<file path="src/rtl/sram_1rw1r_wmask_init.sv">
// One read/write plus one read-only port SRAM with per-lane write mask and a
// self-clearing controller that fills the array with INIT_VALUE after reset or on request.
module sram_1rw1r_wmask_init #(
    parameter int unsigned DATA_WIDTH  = 2,
    parameter int unsigned ADDR_WIDTH  = 4,
    parameter int unsigned WMASK_WIDTH = 1,
    parameter int unsigned WRITE_FIRST = 1,
    parameter int unsigned OUT_REG     = 0,
    parameter logic [DATA_WIDTH-1:0] INIT_VALUE = '0
) (
    input  logic                   clk,
    input  logic                   rstb,
    input  logic                   init,
    output logic                   busy,
    input  logic                   csb0,
    input  logic                   web0,
    input  logic [WMASK_WIDTH-1:0] wmask0,
    input  logic [ADDR_WIDTH-1:0]  addr0,
    input  logic [DATA_WIDTH-1:0]  din0,
    output logic [DATA_WIDTH-1:0]  dout0,
    output logic                   dout0_vld,
    input  logic                   csb1,
    input  logic [ADDR_WIDTH-1:0]  addr1,
    output logic [DATA_WIDTH-1:0]  dout1,
    output logic                   dout1_vld
);

    localparam int unsigned RAM_DEPTH = 1 << ADDR_WIDTH;
    localparam int unsigned LANE_W    = DATA_WIDTH / WMASK_WIDTH;

    typedef enum logic {
        ST_INIT,
        ST_READY
    } state_t;

    state_t                  state, state_nxt;
    logic [ADDR_WIDTH-1:0]   cnt, cnt_nxt;
    logic                    busy_nxt;
    logic                    clr_we;

    logic [DATA_WIDTH-1:0]   mem [RAM_DEPTH];

    logic                    wr0, rd0, rd1;
    logic [DATA_WIDTH-1:0]   bit_mask;
    logic [DATA_WIDTH-1:0]   wr_word;
    logic [DATA_WIDTH-1:0]   rd0_word, rd1_word;

    // Controller state register; busy is tracked alongside the state.
    always_ff @(posedge clk or negedge rstb) begin
        if (!rstb) begin
            state <= ST_INIT;
            cnt   <= '0;
            busy  <= 1'b1;
        end else begin
            state <= state_nxt;
            cnt   <= cnt_nxt;
            busy  <= busy_nxt;
        end
    end

    // Clear sequencing: one address per cycle, init requests only honoured in READY.
    always_comb begin
        state_nxt = state;
        cnt_nxt   = cnt;
        busy_nxt  = busy;
        clr_we    = 1'b0;
        case (state)
            ST_INIT: begin
                clr_we = 1'b1;
                if (cnt == ADDR_WIDTH'(RAM_DEPTH - 1)) begin
                    state_nxt = ST_READY;
                    cnt_nxt   = '0;
                    busy_nxt  = 1'b0;
                end else begin
                    cnt_nxt = cnt + ADDR_WIDTH'(1);
                end
            end
            ST_READY: begin
                if (init) begin
                    state_nxt = ST_INIT;
                    cnt_nxt   = '0;
                    busy_nxt  = 1'b1;
                end
            end
            default: begin
                state_nxt = ST_INIT;
                cnt_nxt   = '0;
                busy_nxt  = 1'b1;
            end
        endcase
    end

    assign wr0 = !busy && !csb0 && !web0;
    assign rd0 = !busy && !csb0 &&  web0;
    assign rd1 = !busy && !csb1;

    // Expand lane enables into a per-bit mask.
    always_comb begin
        bit_mask = '0;
        for (int unsigned i = 0; i < WMASK_WIDTH; i++) begin
            bit_mask[i*LANE_W +: LANE_W] = {LANE_W{wmask0[i]}};
        end
    end

    assign wr_word  = (mem[addr0] & ~bit_mask) | (din0 & bit_mask);
    assign rd0_word = mem[addr0];
    // Same-edge collision on port 1 optionally forwards the merged write word.
    assign rd1_word = ((WRITE_FIRST != 0) && wr0 && (addr0 == addr1)) ? wr_word : mem[addr1];

    // Array storage; the clear sequence has priority over port-0 writes.
    always_ff @(posedge clk) begin
        if (clr_we) begin
            mem[cnt] <= INIT_VALUE;
        end else if (wr0) begin
            mem[addr0] <= wr_word;
        end
    end

    if (OUT_REG != 0) begin : g_out_reg
        logic [DATA_WIDTH-1:0] p0_data, p1_data;
        logic                  p0_vld, p1_vld;

        // Read capture stage followed by the output stage; data holds when not valid.
        always_ff @(posedge clk or negedge rstb) begin
            if (!rstb) begin
                p0_data   <= '0;
                p1_data   <= '0;
                p0_vld    <= 1'b0;
                p1_vld    <= 1'b0;
                dout0     <= '0;
                dout1     <= '0;
                dout0_vld <= 1'b0;
                dout1_vld <= 1'b0;
            end else begin
                p0_vld    <= rd0;
                p1_vld    <= rd1;
                dout0_vld <= p0_vld;
                dout1_vld <= p1_vld;
                if (rd0)    p0_data <= rd0_word;
                if (rd1)    p1_data <= rd1_word;
                if (p0_vld) dout0   <= p0_data;
                if (p1_vld) dout1   <= p1_data;
            end
        end
    end else begin : g_out_direct
        // Single read stage; data holds when not valid.
        always_ff @(posedge clk or negedge rstb) begin
            if (!rstb) begin
                dout0     <= '0;
                dout1     <= '0;
                dout0_vld <= 1'b0;
                dout1_vld <= 1'b0;
            end else begin
                dout0_vld <= rd0;
                dout1_vld <= rd1;
                if (rd0) dout0 <= rd0_word;
                if (rd1) dout1 <= rd1_word;
            end
        end
    end

endmodule

</file>
<file path="config.mk">
export PLATFORM = ihp-sg13g2
export DESIGN_NAME = sram_1rw1r_wmask_init
export DESIGN_NICKNAME = d
export VERILOG_FILES = /design/src/rtl/sram_1rw1r_wmask_init.sv
export SDC_FILE = /design/constraint.sdc
export NUM_CORES = 1
export LEC_CHECK = 0
export BUFFER_PORTS_ARGS = -buffer_cell sg13g2_buf_2
export CAP_MARGIN = 10
export CORE_ASPECT_RATIO = 0.5
export CORE_MARGIN = 17
export CORE_UTILIZATION = 55
export CTS_BUF_LIST = sg13g2_buf_8
export DETAILED_ROUTE_END_ITERATION = 8
export HOLD_SLACK_MARGIN = 0.1
export PLACE_DENSITY_LB_ADDON = 0.15
export SETUP_SLACK_MARGIN = 0.3
export SLEW_MARGIN = 40
export SYNTH_ARGS = -nofsm -noshare
export SYNTH_HDL_FRONTEND = slang
export SYNTH_SLANG_ARGS = --single-unit
</file>
<file path="constraint.sdc">
create_clock -name clk -period 1.6 [get_ports clk]
set_clock_uncertainty 0.15 [all_clocks]
set_input_delay 0.32 -clock clk [delete_from_list [all_inputs] [get_ports clk]]
set_output_delay 0.32 -clock clk [all_outputs]
set_load 0.02 [all_outputs]
</file>
==> flow_summary.json, run 1 <==
{
  "fmax_mhz": 716,
  "start_util_pct": 57.7,
  "crit_type": "in -> reg",
  "ant_nets": 0,
  "critical_path.max_fanout": 6,
  "first_global_vias": 2421,
  "ios": 24,
  "gp_congestion": 0.494,
  "worst-path-buf-inv": 4,
  "numClockSinks": 44,
  "power.total_uw": 3730,
  "synth_most_common_cell": "dfrbpq_1",
  "critPathArrivalTime_ns": 1.30,
  "clock_latency_ns": 0.17,
  "tightest_slew_ns": 0.248,
  "rsz0062_at_grt": "yes",
  "synthesis.instances": 267,
  "power.density_nw_per_um2": 596,
  "drtIter0Drc": 175,
  "tap_cells": 0,
  "ys.flop_type": "dfrbpq_1",
  "netlist_area_um2": 4970,
  "grt_overflow": 0,
  "core_area_um2": 8610,
  "fanout_violations": 0,
  "critPathSlowestCell": "or4_1",
  "hold_path_depth": 2,
  "period_share_pct": 87.3,
  "p_leak_uw": 0.191,
  "syn_area_per_cell_um2": 18.6,
  "maxCapViolCount": 0,
  "drt-metal2-wl_um": 5040,
  "n_antenna_cell": 0,
  "relSlewSlack_pct": 90.1,
  "area_growth_pct": 25.9,
  "wl_metal4_um": 527,
  "yosysSeqAreaShare_pct": 43.4,
  "clockBufferDepth": 2,
  "path_depth": 8,
  "grt_pass1_wl_um": 16400,
  "die_y_um": 101,
  "ys_types": 35,
  "dieArea_um2": 17000,
  "ys_seq_elements": 44,
  "root_buffer": "buf_8",
  "grt_usage_pct": 8.41,
  "drive_above_1_share_pct": 20.6,
  "vias": 2381,
  "cpPeakStageDelay_ns": 0.23,
  "row_count": 17,
  "fin_tns_setup_ns": 0,
  "die_w_um": 168,
  "critPathTopFamily": "simple AND/OR/NAND/NOR gates",
  "crit_chain": "buf_16 -> buf_16 -> or2_1 -> buf_1 -> or4_1 -> o21ai_1 -> buf_1 -> mux2_1",
  "cts_made_buffers": 9,
  "holdWs_ns": 0.149,
  "setup_violations": 0,
  "synthTopCellsByArea": "dfrbpq_1 43%, mux2_1 12%, mux4_1 9.2%, o21ai_1 3.7%, nor2_1 3.2%",
  "end_kind": "flip-flop",
  "vias_per_cell": 6.14,
  "hold_path_class": "reg -> reg",
  "cts_tree": "built",
  "drcViolationCount": 0,
  "grt_max_degree": 9,
  "hold_viol": 0,
  "finalMaxSlewViolations": 0,
  "dpl.hpwl_um": 7700,
  "ir_drop_uv": 6100,
  "synth_top_area_share_pct": 43.4,
  "grt_antenna_before_repair": 0,
  "final_area_um2": 6260,
  "reg2regPathDepth": 6,
  "required_ns": 1.50,
  "cp-start-kind": "input port",
  "synth-warning-count": 1,
  "layout.nets": 403,
  "post_drt_wl_per_cell_um": 26.5,
  "clk_pin_slew_ns": 0.03,
  "ys_top_cells_by_count": "44 x dfrbpq_1, 32 x mux2_1, 22 x nor2_1, 20 x o21ai_1, 13 x nand2_1",
  "period_minus_slack_ns": 1.40,
  "post_dp_cell_area_um2": 5470,
  "dr_wl_metal3_um": 4730,
  "detail_route.first_pass.iterations": 4,
  "htreeDepth": 3,
  "drt_wl_total_um": 10300,
  "cts_hold_buffers": 0,
  "place.port_buffers": 23,
  "status": "finished, final reports clean",
  "synth_top_cell_by_area": "dfrbpq_1"
}
-- registers in the layout, indices dropped and copies added (netlist names) --
register / cells
cnt: 4
dout0: 2
dout1_vld: 1
dout1: 2
busy: 1
state: 1
dout0_vld: 1
mem: 32
-- per-layer routing --
| metal | track usage, % | vias up | share of wire, % |
|---|---|---|---|
| Metal5 | 0 | - | 0.019 |
| Metal2 | 20.0 | 1073 | 49 |
| Metal4 | 0.266 | 2 | 5.1 |
| Metal1 | - | 1221 | - |
| Metal3 | 14.1 | 85 | 46 |
-- area by class of cell --
cell class,count,area (um2)
clock buffer,9,212
clock inverter,4,21.8
fill,378,2350
inverter,8,43.5
multi-input combinational,200,2630
sequential,44,2160
tie,32,232
timing repair buffer,91,960
-- power breakdown --
part	internal, uW	switching [uW]	total (uW)
combinational	503	512	1010
clock	421	285	706
sequential	1840	167	2010
-- final timing paths --
path                                   endpoint  slack, ns                  from
max in group asynchronous   dout0_vld$_DFF_PN0_       0.79                  rstb
hold / removal             dout0[1]$_DFFE_PN0P_       0.15  dout0[1]$_DFFE_PN0P_
setup / recovery            mem[0][0]$_DFFE_PP_       0.20              addr0[1]
hold reg to reg            dout0[1]$_DFFE_PN0P_       0.15  dout0[1]$_DFFE_PN0P_
setup reg to reg            mem[0][1]$_DFFE_PP_       0.31   mem[3][1]$_DFFE_PP_
min in group asynchronous    cnt[2]$_DFFE_PN0P_       0.20                  rstb
-- cells by family after synthesis --
logic type / share of synthesized area (%)
AND/OR/NAND/NOR: 19.0
XOR/XNOR: 2.05
multiplexers: 20.9
flip-flops: 43.4
AO/OA/AOI/OAI: 9.16
buffers and inverters: 5.33
other: 0.146
-- timing repair --
action	4_1_cts	5_1_grt
gates resized for setup	34	11
setup buffers	23	10
hold endpoints to repair	0	0
setup endpoints to repair	34	36
pin swaps	19	16
-- worst reg2reg max path: stages (launching register included) --
cell      delay (ns)
dfrbpq_1        0.20
mux4_1          0.22
nor2_2          0.08
nor2_1          0.05
a221oi_1        0.20
buf_4           0.20
a21oi_2         0.07
-- cell usage in the layout, fill, tap and decap left out, drive strengths merged --
cell / count
nor4: 4
nand2: 14
and3: 1
nand2b: 8
and4: 1
a221oi: 1
a21oi: 12
mux2: 32
a22oi: 8
or4: 3
a21o: 5
nor2: 23
mux4: 12
tiehi: 32
inv: 12
nand3b: 3
nor3: 12
and2: 6
dfrbpq: 44
buf: 100
nor2b: 9
nand4: 2
nand3: 12
or2: 5
xor2: 6
xnor2: 1
o21ai: 20
-- metrics by stage --
stage / instances / util (%) / worst slack, ns
after floorplan: 298 / - / 0.248
after global placement: 342 / 63.6 / -0.0674
after detailed placement: 342 / 63.6 / -0.0982
after CTS: 378 / 71.1 / 0.238
after global routing: 388 / 72.7 / 0.176
final: 388 / 72.7 / 0.203
Power figures use the tool's default switching activity.
==> run 2, diff against run 1 <==
CORE_UTILIZATION = 50   (was 55)
==> run 2 against run 1 <==
Setup slack gained 0.086 ns. Clock power is essentially flat. Non-clock buffer count decreased by 14. Combinational power is essentially flat. Sequential power hardly changed. Die area up 7.3%. Sequential cell count unchanged. Routed wire length down 1.7%. Clock-buffer cell count stayed put. Hold slack better by 0.0063 ns.
==> flow_summary.json, run 2 (synthesized netlist as in run 1, its figures left out) <==
{
  "area_growth_pct": 25.7,
  "period_share_pct": 82.0,
  "cpPeakStageDelay_ns": 0.21,
  "critical_path.max_fanout": 7,
  "p_clk_share_pct": 19.0,
  "crit_type": "in -> reg",
  "critPathSlowestCell": "or4_1",
  "internal-power_uw": 2770,
  "finalMaxSlewViolations": 0,
  "grt_usage_pct": 7.62,
  "cts_made_buffers": 9,
  "finish.utilization_pct": 65.3,
  "clockBufferDepth": 2,
  "core_area_um2": 9570,
  "period_minus_slack_ns": 1.31,
  "relSlewSlack_pct": 90.7,
  "fmax_mhz": 762,
  "clk_pin_slew_ns": 0.03,
  "drtIter0Drc": 172,
  "dieArea_um2": 18300,
  "grt_antenna_before_repair": 0,
  "ir_drop_uv": 6640,
  "vias": 2313,
  "cpMostUsedCell": "buf_16",
  "root_buffer": "buf_8",
  "end_kind": "flip-flop",
  "layout.nets": 389,
  "status": "finished, final reports clean",
  "swShare_pct": 25.6,
  "tightest_slew_ns": 0.234,
  "pwr-share-comb_pct": 27.0,
  "cts_tree": "built",
  "required_ns": 1.50,
  "critPathArrivalTime_ns": 1.22,
  "gp_congestion": 0.525,
  "fin_cells": 374,
  "maxCapViolCount": 0,
  "numClockSinks": 44,
  "rsz0062_at_grt": "yes",
  "drt_wl_total_um": 10100,
  "crit_chain": "buf_16 -> buf_16 -> or2_1 -> or4_1 -> o21ai_1 -> buf_2 -> mux2_1",
  "place_ws_ns": -0.0580,
  "final_area_um2": 6250,
  "die_y_um": 104,
  "largest_register_ffs": 32,
  "place_inst": 332,
  "htreeDepth": 3,
  "switchingPower_uw": 952,
  "grt_pass1_wl_um": 15700,
  "fanout_violations": 0,
  "clock_latency_ns": 0.17,
  "setup_slack_ns": 0.288,
  "dpl.hpwl_um": 7900,
  "row_count": 18,
  "most-common-layout-cells": "42 x dfrbpq_1, 34 x buf_2, 32 x mux2_1, 32 x tiehi, 31 x buf_1",
  "detail_route.first_pass.iterations": 4,
  "p_leak_uw": 0.254,
  "top_register": "mem",
  "ios": 24,
  "post_drt_wl_per_cell_um": 27.1,
  "final_common_cell": "dfrbpq_1",
  "hold_path_class": "reg -> reg",
  "hold_viol": 0,
  "tap_cells": 0,
  "grt_overflow": 0,
  "drive_above_1_share_pct": 23.0,
  "holdWs_ns": 0.156,
  "reg_top3": "mem x32, cnt x4",
  "setup_violations": 0,
  "post_dp_cell_area_um2": 5430,
  "start_util_pct": 51.9,
  "first_global_vias": 2319,
  "vias_per_cell": 6.18,
  "ant_nets": 0,
  "place.port_buffers": 23,
  "die_w_um": 175,
  "cp-start-kind": "input port",
  "pwr-share-seq_pct": 54.0,
  "grt_max_degree": 9,
  "drcViolationCount": 0,
  "power.density_nw_per_um2": 595,
  "fill_cells": 458,
  "n_antenna_cell": 0
}
==> run 2: worst paths after layout <==
check	startpoint	endpoint	slack [ns]	cells after the start
max	addr0[0]	mem[8][0]$_DFFE_PP_	0.29	7
min	dout0[0]$_DFFE_PN0P_	dout0[0]$_DFFE_PN0P_	0.16	2
max reg2reg	busy$_DFFE_PN1P_	mem[5][0]$_DFFE_PP_	0.34	8
min reg2reg	dout0[0]$_DFFE_PN0P_	dout0[0]$_DFFE_PN0P_	0.16	2
max in group asynchronous	rstb	dout0_vld$_DFF_PN0_	0.79	2
min in group asynchronous	rstb	cnt[2]$_DFFE_PN0P_	0.20	1
==> run 2: per-layer routing <==
| metal | vias up | track usage (%) | part of all wire, % | wire, um |
|---|---|---|---|---|
| Metal5 | - | 0 | 0 | 0 |
| Metal4 | 0 | 0.257 | 5.0 | 510 |
| Metal3 | 90 | 12.6 | 45 | 4570 |
| Metal2 | 1028 | 18.4 | 50 | 5040 |
| Metal1 | 1195 | - | - | - |
==> run 2: worst max-delay path, delay by kind of cell <==
family / cells / cell delay (ns)
AOI/OAI and AO/OA: 1 / 0.12
buffers and inverters: 3 / 0.26
muxes: 1 / 0.17
and+or+nand+nor: 2 / 0.34
==> run 2: through the flow <==
step,setup TNS (ns),power (uW)
final,0,3720
after global routing,0,3890
after CTS,0,3620
after detailed placement,-0.299,2870
after global placement,-0.215,2850
after floorplan,0,2630
==> run 2: final cells by class <==
cell class                 count  area (um2)  share of cell area (%)
clock buffer                   9         212                    3.40
clock inverter                 4        21.8                   0.349
inverter                       8        45.4                   0.726
multi-input combinational    200        2640                    42.3
sequential                    44        2160                    34.6
tie                           32         232                    3.72
timing repair buffer          77         933                    14.9
==> run 2: power groups by stage <==
| stage | clock [uW] | sequential [uW] | combinational (uW) |
|---|---|---|---|
| finish | 708 | 2010 | 1000 |
| global route | 762 | 2040 | 1100 |
| CTS | 720 | 2000 | 902 |
| detailed placement | 0 | 2010 | 864 |
| global placement | 0 | 2000 | 847 |
| floorplan | 0 | 1970 | 660 |
==> run 2: repair_timing <==
item | 4_1_cts | 5_1_grt
hold buffers | 0 | 0
resized for setup | 21 | 32
pin swaps | 10 | 22
gates cloned | 0 | 0
setup buffers | 12 | 17
endpoints found under the setup margin | 32 | 34
